`config.mk`:
```
export PLATFORM = asap7
export DESIGN_NAME = vector_drain_flat
export DESIGN_NICKNAME = d
export VERILOG_FILES = /design/src/rtl/vector_drain_pkg.sv /design/src/rtl/vector_drain_if.sv /design/src/rtl/vector_drain.sv /design/src/flat_wrapper.sv
export SDC_FILE = /design/constraint.sdc
export NUM_CORES = 1
export LEC_CHECK = 0
export BUFFER_PORTS_ARGS = -buffer_cell BUFx2_ASAP7_75t_R
export CAP_MARGIN = 10
export CORE_ASPECT_RATIO = 1.5
export CORE_MARGIN = 1
export CORE_UTILIZATION = 50
export CORNER = TC
export CTS_CLUSTER_DIAMETER = 5
export DETAILED_ROUTE_END_ITERATION = 6
export GPL_TIMING_DRIVEN = 0
export PLACE_DENSITY = 0.69
export SLEW_MARGIN = 40
export SYNTH_ARGS = -nofsm -noshare
export SYNTH_HDL_FRONTEND = slang
export SYNTH_SLANG_ARGS = --single-unit
```
`constraint.sdc`:
```
# times in ps, capacitances in fF
create_clock -name clk -period 480 [get_ports clk]
set_input_delay 72 -clock clk [delete_from_list [all_inputs] [get_ports clk]]
set_output_delay 72 -clock clk [all_outputs]
set_load 0.5 [all_outputs]
```
`src/rtl/vector_drain_pkg.sv`:
```
// Shared types and helpers for the vector_drain lane-serialising buffer.
// Optional feature macro: VECTOR_DRAIN_OVERFLOW_COUNT_EN (dropped-vector counter).
package vector_drain_pkg;

  localparam int unsigned N_DEF          = 8;
  localparam int unsigned DATA_WIDTH_DEF = 32;
  localparam int unsigned OVF_W          = 16;

  // Default-configuration vector: lane 0 is element [0]
  typedef logic [DATA_WIDTH_DEF-1:0] vector_t [N_DEF];

  function automatic int unsigned lane_w(input int unsigned n);
    return (n > 1) ? $clog2(n) : 1;
  endfunction

endpackage

```
`src/rtl/vector_drain_if.sv`:
```
// Push and lane-read handshake bundle for vector_drain.
// overflow_count exists only when VECTOR_DRAIN_OVERFLOW_COUNT_EN is defined.
interface vector_drain_if
  import vector_drain_pkg::*;
#(
  parameter int unsigned N          = 8,
  parameter int unsigned DATA_WIDTH = 32
);

  localparam int unsigned LW = lane_w(N);

  logic                  valid_in;
  logic                  eof_in;
  logic [DATA_WIDTH-1:0] vector_in [N];
  logic                  ready_in;
  logic                  rd_ready;
  logic                  rd_valid;
  logic [DATA_WIDTH-1:0] rd_data;
  logic [LW-1:0]         rd_lane;
  logic                  rd_last;
`ifdef VECTOR_DRAIN_OVERFLOW_COUNT_EN
  logic [OVF_W-1:0]      overflow_count;
`endif

  modport slave (
    input  valid_in, eof_in, vector_in, rd_ready,
    output ready_in, rd_valid, rd_data, rd_lane, rd_last
`ifdef VECTOR_DRAIN_OVERFLOW_COUNT_EN
    , output overflow_count
`endif
  );

  modport master (
    output valid_in, eof_in, vector_in, rd_ready,
    input  ready_in, rd_valid, rd_data, rd_lane, rd_last
`ifdef VECTOR_DRAIN_OVERFLOW_COUNT_EN
    , input overflow_count
`endif
  );

endinterface

```
`src/rtl/vector_drain.sv`:
```
// Buffers whole N-lane vectors and drains them one lane word per handshake.
// Define VECTOR_DRAIN_OVERFLOW_COUNT_EN to add a saturating dropped-vector counter.
module vector_drain
  import vector_drain_pkg::*;
#(
  parameter int unsigned N          = 8,
  parameter int unsigned DATA_WIDTH = 32,
  parameter int unsigned OB_DEPTH   = 4
) (
  input  logic           clk,
  input  logic           reset,
  vector_drain_if.slave  bus
);

  localparam int unsigned    LW        = lane_w(N);
  localparam int unsigned    PW        = $clog2(OB_DEPTH);
  localparam int unsigned    CW        = PW + 1;
  localparam logic [LW-1:0]  LAST_LANE = LW'(N - 1);
  localparam logic [CW-1:0]  DEPTH     = CW'(OB_DEPTH);

  logic [DATA_WIDTH-1:0] data_q [OB_DEPTH][N];
  logic [OB_DEPTH-1:0]   eof_q;
  logic [PW-1:0]         wr_ptr_q, wr_ptr_d;
  logic [PW-1:0]         rd_ptr_q, rd_ptr_d;
  logic [LW-1:0]         lane_q, lane_d;
  logic [CW-1:0]         count_q, count_d;
  logic                  not_full, rd_valid, beat, pop, push;

  // Acceptance looks only at the registered occupancy, never at the read side
  assign not_full = (count_q < DEPTH);
  assign rd_valid = !reset && (count_q != '0);
  assign beat     = rd_valid && bus.rd_ready;
  assign pop      = beat && (lane_q == LAST_LANE);
  assign push     = !reset && bus.valid_in && not_full;

  always_comb begin
    wr_ptr_d = wr_ptr_q;
    rd_ptr_d = rd_ptr_q;
    lane_d   = lane_q;
    count_d  = count_q;
    if (push) wr_ptr_d = wr_ptr_q + PW'(1);
    if (pop) begin
      rd_ptr_d = rd_ptr_q + PW'(1);
      lane_d   = '0;
    end else if (beat) begin
      lane_d   = lane_q + LW'(1);
    end
    if (push && !pop)      count_d = count_q + CW'(1);
    else if (pop && !push) count_d = count_q - CW'(1);
  end

  always_ff @(posedge clk) begin
    if (reset) begin
      wr_ptr_q <= '0;
      rd_ptr_q <= '0;
      lane_q   <= '0;
      count_q  <= '0;
    end else begin
      wr_ptr_q <= wr_ptr_d;
      rd_ptr_q <= rd_ptr_d;
      lane_q   <= lane_d;
      count_q  <= count_d;
    end
  end

  // Payload storage is never reset; occupancy alone decides what is live
  always_ff @(posedge clk) begin
    if (push) begin
      for (int i = 0; i < int'(N); i++) data_q[wr_ptr_q][i] <= bus.vector_in[i];
      eof_q[wr_ptr_q] <= bus.eof_in;
    end
  end

  assign bus.ready_in = reset || not_full;
  assign bus.rd_valid = rd_valid;
  assign bus.rd_data  = rd_valid ? data_q[rd_ptr_q][lane_q] : '0;
  assign bus.rd_lane  = reset ? '0 : lane_q;
  assign bus.rd_last  = rd_valid && (lane_q == LAST_LANE) && eof_q[rd_ptr_q];

`ifdef VECTOR_DRAIN_OVERFLOW_COUNT_EN
  logic             drop;
  logic [OVF_W-1:0] ovf_q, ovf_d;

  assign drop = !reset && bus.valid_in && !not_full;

  always_comb begin
    ovf_d = ovf_q;
    if (drop && (ovf_q != '1)) ovf_d = ovf_q + OVF_W'(1);
  end

  always_ff @(posedge clk) begin
    if (reset) ovf_q <= '0;
    else       ovf_q <= ovf_d;
  end

  assign bus.overflow_count = ovf_q;
`endif

endmodule

```
`src/flat_wrapper.sv`:
```
// flat-port wrapper written by rule: the top's interface ports become plain ports
module vector_drain_flat import vector_drain_pkg::*;
#(
  parameter int unsigned N          = 8,
  parameter int unsigned DATA_WIDTH = 32,
  parameter int unsigned OB_DEPTH   = 4
)
  (clk, reset, bus_valid_in, bus_eof_in, bus_vector_in, bus_rd_ready, bus_ready_in, bus_rd_valid, bus_rd_data, bus_rd_lane, bus_rd_last);
  vector_drain_if #(.N(N), .DATA_WIDTH(DATA_WIDTH)) bus_i ();
  input  logic clk;
  input  logic reset;
  input wire logic [$bits(bus_i.valid_in)-1:0] bus_valid_in;
  input wire logic [$bits(bus_i.eof_in)-1:0] bus_eof_in;
  input wire logic [$bits(bus_i.vector_in)-1:0] bus_vector_in;
  input wire logic [$bits(bus_i.rd_ready)-1:0] bus_rd_ready;
  output wire logic [$bits(bus_i.ready_in)-1:0] bus_ready_in;
  output wire logic [$bits(bus_i.rd_valid)-1:0] bus_rd_valid;
  output wire logic [$bits(bus_i.rd_data)-1:0] bus_rd_data;
  output wire logic [$bits(bus_i.rd_lane)-1:0] bus_rd_lane;
  output wire logic [$bits(bus_i.rd_last)-1:0] bus_rd_last;
  assign bus_i.valid_in = bus_valid_in;
  assign bus_i.eof_in = bus_eof_in;
  assign bus_i.vector_in = {>>{bus_vector_in}};
  assign bus_i.rd_ready = bus_rd_ready;
  assign bus_ready_in = bus_i.ready_in;
  assign bus_rd_valid = bus_i.rd_valid;
  assign bus_rd_data = bus_i.rd_data;
  assign bus_rd_lane = bus_i.rd_lane;
  assign bus_rd_last = bus_i.rd_last;
  vector_drain #(.N(N), .DATA_WIDTH(DATA_WIDTH), .OB_DEPTH(OB_DEPTH)) u_core (.clk(clk), .reset(reset), .bus(bus_i));
endmodule
```
# Word level (Yosys, flattened, before mapping)
# Memory sizes are Yosys's and may differ from the RTL's. A register that Yosys moved wholly into a read port is not among the register bits.
# Index checks and enable logic that the tools add are counted.
# word_totals
output_inout_bits,38
ram_bits,1024
in_bits,261
wordCells,51
n_memories,1
reg_bits,14
# memory_table
memory,depth,word_bits,rd,rd_clocked_by_memory_dff,write_ports,line,text
u_core.data_q,4,256,1,1,1,vector_drain.sv:21,logic [DATA_WIDTH-1:0] data_q [OB_DEPTH][N];
# classes
n_reduce_logical,17
eq_ne,1
addsub,5
mux,16
order_cmp,5
n_bitwise,1
# ops
cell,count
32-bit binary-select mux with 3-bit select,1
32-bit 2-to-1 mux,3
1-bit logical AND,10
3-bit 2-to-1 mux,3
3-bit by 1-bit adder with 3-bit output (second input constant),2
2-bit by 3-bit less-than comparator with 1-bit output (second input constant),2
2-bit by 1-bit adder with 2-bit output (second input constant),2
4-bit bitwise mux,1
4-bit greater-or-equal comparator (second input constant),1
1-bit 2-to-1 mux,4
2-bit 2-to-1 mux,2
3-bit NOT with 4-bit output,1
3-bit equality test (second input constant),1
1-bit logical NOT,3
3-bit less-than comparator (second input constant),1
3-bit nonzero test,1
3-bit by 1-bit subtractor with 3-bit output (second input constant),1
1-bit binary-select mux with 2-bit select,1
1-bit demux with 2-bit select,1
2-bit by 1-bit greater-or-equal comparator with 1-bit output (second input constant),1
2-bit nonzero test,1
2-bit OR reduction,1
1-bit logical OR,1

# Depth between registers and ports, before layout
# Gate-level depths: netlist (run 1).
# depth
ltp_word,7
mapped_depth,10
depth_no_buf,8

# Least setup slack after synthesis (run 1)
# Ideal clock, no wire load.
# synth_timing
kind,flip-flop to output port
start,register with a tool-made name
end,output port bus_rd_data[31]
arrival_ps,265.5
stages_incl_launch_ff,8
required_time_ps,408.0
n_path_buf,3
slack_ps,142.5
cell_sequence,DFFHQNx1 > BUFx4f > BUFx6f > BUFx6f > OA211x2 > OA21x2 > OR4x1 > OA211x2
# synth_rtl
item,line,text
"end, declared",flat_wrapper.sv:18,output wire logic [$bits(bus_i.rd_data)-1:0] bus_rd_data;

==> summary.txt, run 1 <==
Logic synthesis
  – Syn_area_per_cell: 0.134 um^2
  – Asr flop ratio synth: 0%
  – Synth Instances: 5,260
  – Most instantiated library cell after synthesis: DFFHQNx1
  – Syn Nets: 5,522
  – Synth top area cells: DFFHQNx1, NOR2x1, AO21x2
  – Synth cell types: 37
  – Post-Syn Area: 705 um^2
  – Synth top area share: 43.0%
  – Sequential area share after synthesis: 43.0%
  – Yosys warns: 1
  – Predominant post-synthesis flop cell: DFFHQNx1
  – Top cells by count, synth: DFFHQNx1, NOR2x1, AO21x2, AO21x1, OA211x2
  – #FFs+latches synth: 1,040
  – Yosys top cell by area: DFFHQNx1

Timing
  – Final Cycle Share: 112%
  – Setup TNS: -1704 ps
  – Slew headroom: 71.2%
  – Slew Viols, Final: 0
  – RSZ-0062 raised after global routing: true
  – Actual slew at the worst max-slew pin: 92.3 ps
  – Min Clock Period, post-route: 539 ps
  – PnR worst setup slack: -59.4 ps
  – Skew final: 11.8 ps
  – Number of setup violations in the final report: 32
  – Max Clk Rate: 1850 MHz
  – Final Hold Vio Count: 0

Worst setup path
  – Critical-path maximum fanout: 7
  – Arrival @ worst endpoint: 467 ps
  – Crit-path max cell delay: 78 ps
  – Critical Path, Cell by Cell: BUFx6f > BUFx12f > BUFx12f > BUFx12f > AO21x2 > AO221x1 > OA211x2 > BUFx3
  – Critical Path Sink Type: output pin
  – CP max stage cell: DFFHQNx2
  – Worst Path Buf+Inv: 5
  – Critical path's most frequent cell: BUFx12f
  – Req. time, crit path: 408 ps
  – CP delay by family, top: buffers and inverters
  – Path type of the worst setup path: reg -> out
  – CP Launch Type: flip-flop

Finish
  – Final core occ: 59.7%
  – Fraction of layout cells with a size suffix above 1: 41.2%
  – Fill cells: 7,321
  – Final Non-Filler Cells: 6,483
  – Area grow syn2layout: 19.0%
  – Final nets: 6,220
  – Diode count: 0

Floorplanning
  – DIE AREA: 1570 um^2
  – Io pins: 299
  – Initial core utilization: 50.2%
  – Die W: 32.7 um
  – Number of placement rows: 170
  – Die H: 48.0 um
  – Core Region: 1410 um^2

GRT
  – Tot GR Track Use: 15.1%
  – Pin count of the biggest net entering global routing: 19
  – Grt total ovfl: 0
  – Vias in the first global route: 45,400
  – First-pass GRT wire length: 28.5 mm

Placement
  – Dpl cells: 5,983
  – Hpwl dp: 14.7 mm
  – PortBufs: 297
  – Post-Place Worst Slack: 17.4 ps
  – Gpl congestion: 0.659

Route
  – DRC viols: 0
  – Pre-antenna DRT Iters: 5
  – Final ANT Viol Nets: 0
  – Via-per-instance ratio: 7.89
  – Routed wire length: 20.4 mm
  – Vias: 51,200
  – Routed len/inst: 3.14 um
  – Detailed Route Iter0 Violations: 1,099

Power and ir drop
  – PwrDens: 14,400 nW/um^2
  – Pleak: 0.830 uW
  – Power, Total: 12,100 uW
  – Worst vdd ir: 5.99 mV

Clock network
  – Num CTS Buffers: 114
  – CTS clk-pin slew, worst paths: 14 ps
  – Root buffer cell: BUFx16f
  – Htree depth: 3
  – CTS tree: done
  – Clock sink count: 1,040
  – Clock latency on the worst-skew pair: 102 ps
  – Worst-case clock buffer depth: 3

Run
  – Max-Cap Viols: 0

Outcome
  – Status: complete, but fails checks
  – Failing checks: setup timing

Worst hold path
  – Hold Path Class: in -> reg
## stage by stage
stage          hold WS [ps]  area [um^2]
3_3_place_gp           69.8          739
6_report               11.6          839
4_1_cts               0.144          836
5_1_grt                6.49          839
2_1_floorplan          68.2          705
3_5_place_dp           69.7          739
## flip-flops by register name (all words and copies together), names as in the netlist, named ones only
| name | cells |
|---|---|
| u_core.count_q | 3 |
| u_core.rd_ptr_q | 2 |
| u_core.eof_q | 4 |
| u_core.data_q | 1024 |
| u_core.lane_q | 3 |
| u_core.wr_ptr_q | 2 |
## where the power goes
part / total [uW] / switching, uW / internal [uW]
logic: 2840 / 1040 / 1800
clock network: 4190 / 1340 / 2860
registers: 5040 / 719 / 4320
## per-layer routing
layer	GRT usage, %	wire length, um
M7	0	36
M2	32.7	6960
M6	0.924	150
M5	4.47	800
M3	31.5	10200
M4	4.24	2240
## worst register-to-register path, stage delays in order (launching register included)
cell and delay, ps:
DFFHQNx1 74, AO31x2 30, OR5x1 48, BUFx3 28
NAND2x1 22, FAx1 31, INVx1 17, AND3x1 26
AO21x1 17, OA21x2 21
## cells in the final DEF (no fill, tap or decap), types with 3 or more instances in the layout
| cell | count |
|---|---|
| AND2x2 | 135 |
| AND3x1 | 39 |
| AO21x1 | 540 |
| AO21x2 | 652 |
| AO221x1 | 54 |
| AO221x2 | 10 |
| AOI221x1 | 32 |
| AOI22x1 | 32 |
| BUFx10 | 5 |
| BUFx12f | 98 |
| BUFx16f | 9 |
| BUFx2 | 672 |
| BUFx24 | 123 |
| BUFx3 | 181 |
| BUFx4f | 33 |
| BUFx6f | 35 |
| CKINVDCx5p33 | 10 |
| CKINVDCx6p67 | 10 |
| CKINVDCx8 | 4 |
| DFFHQNx1 | 1038 |
| INVx1 | 300 |
| INVx3 | 9 |
| INVx5 | 12 |
| INVx6 | 14 |
| INVx8 | 8 |
| NAND2x1 | 291 |
| NOR2x1 | 1033 |
| OA211x2 | 323 |
| OA21x2 | 33 |
| OAI21x1 | 98 |
| OR2x2 | 98 |
| OR3x1 | 67 |
| OR4x1 | 31 |
| XNOR2x2 | 3 |
## worst paths after layout
check                                  startpoint                         endpoint  slack [ps]  cells past startpoint
setup / recovery                        flip-flop                  bus_rd_data[10]         -59                      8
hold reg to reg   u_core.data_q[0][206]$_DFFE_PP_  u_core.data_q[0][206]$_DFFE_PP_          71                      2
hold / removal                  bus_vector_in[42]   u_core.data_q[1][42]$_DFFE_PP_          12                      3
setup reg to reg   u_core.count_q[2]$_SDFFE_PP0P_   u_core.count_q[2]$_SDFFE_PP0P_         157                      9
## what timing repair did
| action | in CTS | in global routing |
|---|---|---|
| setup endpoints to repair | 32 | 32 |
| setup buffers | 2 | 3 |
| pin swaps | 18 | 19 |
| gates resized for setup | 146 | 71 |
| hold buffers | 269 | 0 |
| cloned | 8 | 5 |
| endpoints found under the hold margin | 1034 | 0 |
## cell type report
| type | count | area [um^2] | area share (%) |
|---|---|---|---|
| Buffer | 428 | 55.0 | 6.56 |
| Clock buffer | 147 | 58.7 | 6.99 |
| Clock inverter | 68 | 13.7 | 1.64 |
| Inverter | 305 | 13.5 | 1.61 |
| Multi-Input combinational cell | 3486 | 338 | 40.3 |
| Sequential cell | 1040 | 303 | 36.2 |
| Tap cell | 426 | 12.4 | 1.48 |
| Timing Repair Buffer | 583 | 43.7 | 5.21 |
## cell families after synthesis
family / count (synthesis) / share of synthesized area (%)
simple gates: 1702 / 21.2
fa+ha+maj: 1 / 0.0290
flops: 1040 / 43.0
compound gates: 1778 / 26.6
xor+xnor: 5 / 0.116
buf+inv: 734 / 9.03
Power figures use the tool's default switching activity.
==> run 2, diff against run 1 <==
--- a/config.mk
+++ b/config.mk
@@ -15,6 +15,7 @@
 export DETAILED_ROUTE_END_ITERATION = 6
 export GPL_TIMING_DRIVEN = 0
 export PLACE_DENSITY = 0.69
+export SKIP_LAST_GASP = 1
 export SLEW_MARGIN = 40
 export SYNTH_ARGS = -nofsm -noshare
 export SYNTH_HDL_FRONTEND = slang
==> run 2 against run 1 <==
Compared with the run above: the flow still finishes with violations (setup timing); wire length about the same; sequential share of layout area about the same; die area is the same; critical endpoint is now bus_rd_data[23]; critical path type unchanged; clock skew rose by 0.52 ps; power is essentially flat.
==> summary.txt, run 2 (synthesized netlist as in run 1, its figures left out) <==
Floorplanning
  – Io pins: 299 (unchanged)
  – DIE AREA: 1570 um^2 (unchanged)
  – Number of placement rows: 170 (unchanged)
  – Die W: 32.7 um (unchanged)
  – Initial core utilization: 50.2% (unchanged)
  – Core Region: 1410 um^2 (unchanged)
  – Die H: 48.0 um (unchanged)

GRT
  – Grt total ovfl: 0 (unchanged)
  – Pin count of the biggest net entering global routing: 19 (unchanged)
  – Vias in the first global route: 45,400 (unchanged)
  – First-pass GRT wire length: 28.5 mm (unchanged)
  – Tot GR Track Use: 15.1% (unchanged)

Finish
  – Largest regs: u_core.data_q (1024), u_core.eof_q (4)
  – Max FFs per register: 1,024 (unchanged)
  – Area grow syn2layout: 18.9% (about the same)
  – Most common cell after layout, fill and taps aside: DFFHQNx1
  – Diode count: 0 (unchanged)
  – Fraction of layout cells with a size suffix above 1: 41.2% (unchanged)
  – Register bank with the most flops: u_core.data_q
  – Final nets: 6,220 (unchanged)
  – Final instance area: 838 um^2 (about the same)
  – Most frequent cells in the layout: DFFHQNx1, NOR2x1, BUFx2, AO21x2, AO21x1

Timing
  – Skew final: 12.4 ps (+0.517 ps)
  – Slew headroom: 69.7% (-1.4 points)
  – RSZ-0062 raised after global routing: true
  – Max Clk Rate: 1850 MHz (-0.14%)
  – Number of setup violations in the final report: 32 (unchanged)
  – Final Cycle Share: 113% (+0.16 points)
  – Actual slew at the worst max-slew pin: 96.8 ps (+4.57 ps)
  – Min Clock Period, post-route: 540 ps (+0.760 ps)
  – Final Hold Vio Count: 0 (unchanged)
  – Slew Viols, Final: 0 (unchanged)
  – Hold slack: 12.9 ps (+1.28 ps)
  – PnR worst setup slack: -60.2 ps (-0.760 ps)

Placement
  – PortBufs: 297 (unchanged)
  – Hpwl dp: 14.7 mm (unchanged)
  – DP Area: 739 um^2 (unchanged)
  – Gpl congestion: 0.659 (unchanged)

Worst setup path
  – Crit-path max cell delay: 78 ps (about the same)
  – Critical Path Sink Type: output pin
  – Worst Path Buf+Inv: 5 (unchanged)
  – Critical-path maximum fanout: 10 (+3)
  – R2R Path Start: u_core.count_q[2]$_SDFFE_PP0P_
  – Arrival @ worst endpoint: 468 ps (about the same)
  – Critical path's most frequent cell: BUFx12f
  – Req. time, crit path: 408 ps (about the same)
  – Critical Path, Cell by Cell: INVx3 > BUFx12f > BUFx12f > BUFx12f > AO21x1 > AOI221x1 > AO221x1 > OA211x2 > BUFx2
  – CP delay by family, top: compound AO/OA/AOI/OAI gates
  – CP max stage cell: DFFHQNx2
  – Path type of the worst setup path: reg -> out
  – CP Launch Type: flip-flop

Route
  – Vias: 51,000 (-0.26%)
  – DRC viols: 0 (unchanged)
  – Routed wire length: 20.4 mm (about the same)
  – Via-per-instance ratio: 7.87 (-0.26%)
  – Routed len/inst: 3.14 um (about the same)
  – Detailed Route Iter0 Violations: 1,094 (-0.45%)
  – Pre-antenna DRT Iters: 6 (+1)
  – Final ANT Viol Nets: 0 (unchanged)

Worst hold path
  – Worst hold start: bus_vector_in[122]
  – Hold Path Class: in -> reg

Run
  – Max-Cap Viols: 0 (unchanged)

Clock network
  – CTS tree: done
  – Htree depth: 3 (unchanged)
  – Clock sink count: 1,040 (unchanged)
  – CTS clk-pin slew, worst paths: 14 ps (about the same)
  – Root buffer cell: BUFx16f
  – Worst-case clock buffer depth: 3 (unchanged)
  – Clock latency on the worst-skew pair: 102 ps (about the same)
  – Num CTS Buffers: 114 (unchanged)

Power and ir drop
  – Pleak: 0.829 uW (about the same)
  – PwrDens: 14,400 nW/um^2 (about the same)
  – Worst vdd ir: 5.99 mV (about the same)

Outcome
  – Status: complete, but fails checks
  – Failing checks: setup timing
## run 2: cell types whose count changed in the layout (fill, tap and decap cells not counted)
| cell | delta |
|---|---|
| BUFx2 | +12 |
| BUFx3 | -11 |
| BUFx4f | -1 |
## run 2: metrics by stage
step / std cells / setup WS [ps] / setup TNS, ps / total power [uW] / utilization (%)
2_1_floorplan: 5260 / 142 / 0 / 7500 / -
3_3_place_gp: 5983 / 16.4 / 0 / 7840 / 52.6
3_5_place_dp: 5983 / 17.4 / 0 / 7870 / 52.6
4_1_cts: 6476 / -64.7 / -2003 / 12100 / 59.5
5_1_grt: 6483 / -63.8 / -1932 / 12300 / 59.7
6_report: 6483 / -60.2 / -1716 / 12100 / 59.7
## run 2: cell type report
class                   instances  area [um^2]
inverters                     305         13.5
plain buffers                 428         55.0
multi-input cells            3486          338
clock buffers                 147         58.7
well taps                     426         12.4
flip-flops and latches       1040          303
clock inverters                68         13.7
repair buffers                583         43.5
fillers                      7320          567
## run 2: power by group
| group | leakage (uW) | switching (uW) | internal, uW |
|---|---|---|---|
| Clock | 0.106 | 1330 | 2860 |
| Sequential | 0.236 | 719 | 4320 |
| Combinational | 0.487 | 1040 | 1800 |
## run 2: path summary, 6_finish.rpt
path,slack (ps),depth (start not counted),to
setup / recovery,-60,9,bus_rd_data[23]
hold / removal,13,3,u_core.data_q[1][122]$_DFFE_PP_
setup reg to reg,157,6,u_core.data_q[0][89]$_DFFE_PP_
hold reg to reg,71,2,u_core.data_q[0][206]$_DFFE_PP_
## run 2: timing repair
action	CTS	global route
endpoints found under the setup margin	32	32
pin swaps	18	11
gates cloned	8	5
setup buffers	2	3
hold buffers	269	0
endpoints found under the hold margin	1034	0
gates resized for setup	145	59
## run 2: metal layers
layer	GRT usage [%]	up-vias	share of wire [%]	wire length (um)
M7	0	-	0.18	36
M6	0.924	4	0.74	150
M5	4.47	28	4.0	811
M4	4.24	458	11	2270
M3	31.5	3257	50	10200
M2	32.7	28300	34	6920
M1	-	19000	-	-
## run 2: worst reg2reg max path, stage delays in order (launching register included)
cell and delay [ps]:
DFFHQNx1 76, AND3x4 45, AND3x1 30, BUFx6f 28
BUFx3 47, BUFx3 45, AO21x2 30
==> run 3, diff against run 2 <==
--- a/config.mk
+++ b/config.mk
@@ -8,15 +8,15 @@
 export BUFFER_PORTS_ARGS = -buffer_cell BUFx2_ASAP7_75t_R
 export CAP_MARGIN = 10
 export CORE_ASPECT_RATIO = 1.5
-export CORE_MARGIN = 1
+export CORE_MARGIN = 0.5
 export CORE_UTILIZATION = 50
 export CORNER = TC
 export CTS_CLUSTER_DIAMETER = 5
 export DETAILED_ROUTE_END_ITERATION = 6
 export GPL_TIMING_DRIVEN = 0
-export PLACE_DENSITY = 0.69
+export PLACE_DENSITY = 0.8
 export SKIP_LAST_GASP = 1
-export SLEW_MARGIN = 40
+export SLEW_MARGIN = 20
 export SYNTH_ARGS = -nofsm -noshare
 export SYNTH_HDL_FRONTEND = slang
 export SYNTH_SLANG_ARGS = --single-unit
==> run 3 against run 2 <==
Compared with the run above: the flow still finishes with violations (setup timing); combinational power hardly changed; clock skew decreased by 2.7 ps; fmax rose by 0.80%; utilization down 0.35 points; largest cell class unchanged.
==> summary.txt, run 3 (synthesized netlist as in run 1, its figures left out) <==
Outcome
  – Status: complete, but fails checks
  – Failing checks: setup timing

GRT
  – Vias in the first global route: 46,100 (+1.6%)
  – First-pass GRT wire length: 28.0 mm (-2.0%)
  – Pin count of the biggest net entering global routing: 23 (+4)
  – Tot GR Track Use: 15.5% (+0.40 points)
  – Grt total ovfl: 0 (unchanged)

Floorplanning
  – Die H: 47.0 um (-2.1%)
  – Die W: 31.7 um (-3.1%)
  – Initial core utilization: 50.2% (+0.089 points)
  – Number of placement rows: 170 (unchanged)
  – Io pins: 299 (unchanged)
  – Core Region: 1400 um^2 (-0.18%)
  – DIE AREA: 1490 um^2 (-5.1%)

Route
  – DRC viols: 0 (unchanged)
  – Routed len/inst: 3.07 um (-2.3%)
  – Final ANT Viol Nets: 0 (unchanged)
  – Pre-antenna DRT Iters: 4 (-2)
  – Vias: 51,600 (+1.1%)
  – Via-per-instance ratio: 8.00 (+1.6%)
  – Routed wire length: 19.8 mm (-2.7%)
  – Detailed Route Iter0 Violations: 1,239 (+13%)

Worst hold path
  – Hold Path Class: in -> reg

Placement
  – Gpl congestion: 0.654 (-0.65%)
  – PortBufs: 297 (unchanged)
  – Dpl cells: 5,983 (unchanged)
  – Hpwl dp: 14.5 mm (-1.4%)
  – DP Area: 739 um^2 (unchanged)

Clock network
  – Root buffer cell: BUFx16f
  – Worst-case clock buffer depth: 3 (unchanged)
  – Clock sink count: 1,040 (unchanged)
  – Htree depth: 3 (unchanged)
  – CTS tree: done
  – Num CTS Buffers: 99 (-13%)
  – CTS clk-pin slew, worst paths: 14 ps (about the same)
  – Clock latency on the worst-skew pair: 98 ps (-5 ps)

Finish
  – Final Non-Filler Cells: 6,453 (-0.46%)
  – Area grow syn2layout: 18.0%
  – Max FFs per register: 1,024 (unchanged)
  – Fill cells: 6,740 (-7.9%)
  – Final nets: 6,202 (-0.29%)
  – Most common cell after layout, fill and taps aside: DFFHQNx1
  – Fraction of layout cells with a size suffix above 1: 40.7% (-0.43 points)
  – Final instance area: 832 um^2 (-0.76%)
  – Most frequent cells in the layout: DFFHQNx1, NOR2x1, BUFx2, AO21x2, AO21x1
  – Diode count: 0 (unchanged)
  – Largest regs: u_core.data_q (1024), u_core.eof_q (4)
  – Register bank with the most flops: u_core.data_q

Timing
  – Max Clk Rate: 1870 MHz (+0.80%)
  – Actual slew at the worst max-slew pin: 78.8 ps (-18.1 ps)
  – Final Cycle Share: 112% (-0.89 points)
  – Number of setup violations in the final report: 32 (unchanged)
  – Setup TNS: -1475 ps (+241 ps)
  – Hold slack: 9.93 ps (-2.96 ps)
  – Min Clock Period, post-route: 536 ps (-4.27 ps)
  – RSZ-0062 raised after global routing: true
  – PnR worst setup slack: -55.9 ps (+4.27 ps)
  – Slew Viols, Final: 0 (unchanged)
  – Skew final: 9.63 ps (-2.73 ps)
  – Slew headroom: 75.4% (+5.6 points)
  – Final Hold Vio Count: 0 (unchanged)

Worst setup path
  – Worst Path Buf+Inv: 4 (-1)
  – Crit-path max cell delay: 70 ps (-8 ps)
  – CP delay by family, top: compound AO/OA/AOI/OAI gates
  – CP max stage cell: DFFHQNx2
  – Critical Path, Cell by Cell: BUFx6f > BUFx12f > BUFx12f > NAND2x1 > OA211x2 > OR3x1 > AO221x2 > OA211x2 > BUFx2
  – Critical Path Sink Type: output pin
  – Critical-path maximum fanout: 12 (+2)
  – CP Launch Type: flip-flop
  – Path type of the worst setup path: reg -> out
  – Arrival @ worst endpoint: 464 ps (-4 ps)
  – Req. time, crit path: 408 ps (about the same)

Power and ir drop
  – PwrDens: 14,000 nW/um^2 (-2.7%)
  – Power, Total: 11,700 uW (-3.4%)
  – Worst vdd ir: 5.73 mV (-4.3%)
  – Pleak: 0.819 uW (-1.2%)

Run
  – Max-Cap Viols: 0 (unchanged)
==> run 3: cell types whose count changed in the layout (fill, tap and decap cells not counted), sizes merged <==
cell	previous run	this run
CKINVDC	27	35
BUF	1158	1131
INV	346	335
==> run 3: path summary, 6_finish.rpt <==
path	start	endpoint	slack, ps	cells past startpoint
max reg2reg	u_core.count_q[2]$_SDFFE_PP0P_	u_core.count_q[2]$_SDFFE_PP0P_	153	9
max	flip-flop	bus_rd_data[17]	-56	9
min	bus_vector_in[165]	u_core.data_q[3][165]$_DFFE_PP_	10	2
min reg2reg	u_core.data_q[3][250]$_DFFE_PP_	u_core.data_q[3][250]$_DFFE_PP_	71	2
==> run 3: layout make-up <==
type	instances	area (um^2)	area share [%]
multi-input cells	3486	338	40.6
inverters	305	13.5	1.62
clock buffers	123	49.4	5.93
flip-flops and latches	1040	303	36.5
plain buffers	427	55.2	6.63
well taps	426	12.4	1.49
clock inverters	65	16.1	1.93
repair buffers	581	44.1	5.30
==> run 3: repair_timing <==
item                                    4_1_cts  5_1_grt
setup buffers                                 5       10
endpoints found under the hold margin      1005        0
pin swaps                                    11       28
hold buffers                                256        0
gates cloned                                  5        9
endpoints found under the setup margin       32       32
gates resized for setup                     114       75
==> run 3: worst register-to-register path: stages, from the launching register on <==
cell and delay [ps]:
DFFHQNx1 74, AO31x2 29, OR5x1 48, BUFx3 28, NAND2x1 23, FAx1 34
INVx1 18, AND3x1 26, AO21x1 16, OA21x2 21
==> run 3: metal layers <==
metal | wire length [um] | share of wire, % | up-vias | GRT usage, %
M1 | - | - | 19000 | -
M2 | 6270 | 32 | 28300 | 32.5
M3 | 9960 | 50 | 3793 | 32.6
M4 | 2480 | 13 | 485 | 4.48
M5 | 1010 | 5.1 | 19 | 5.50
M6 | 82 | 0.41 | 0 | 0.558
M7 | 0 | 0 | - | 0
==> run 3: power breakdown <==
part | internal (uW) | switching (uW)
logic | 1800 | 1050
registers | 4320 | 730
clock network | 2440 | 1320
total | 8560 | 3100
==> run 3: through the flow <==
step / setup WS [ps] / util, %
floorplan: 142 / -
global placement: 21.3 / 52.7
detailed placement: 21.3 / 52.7
CTS: -59.1 / 59.0
global route: -57.7 / 59.3
finish: -55.9 / 59.3
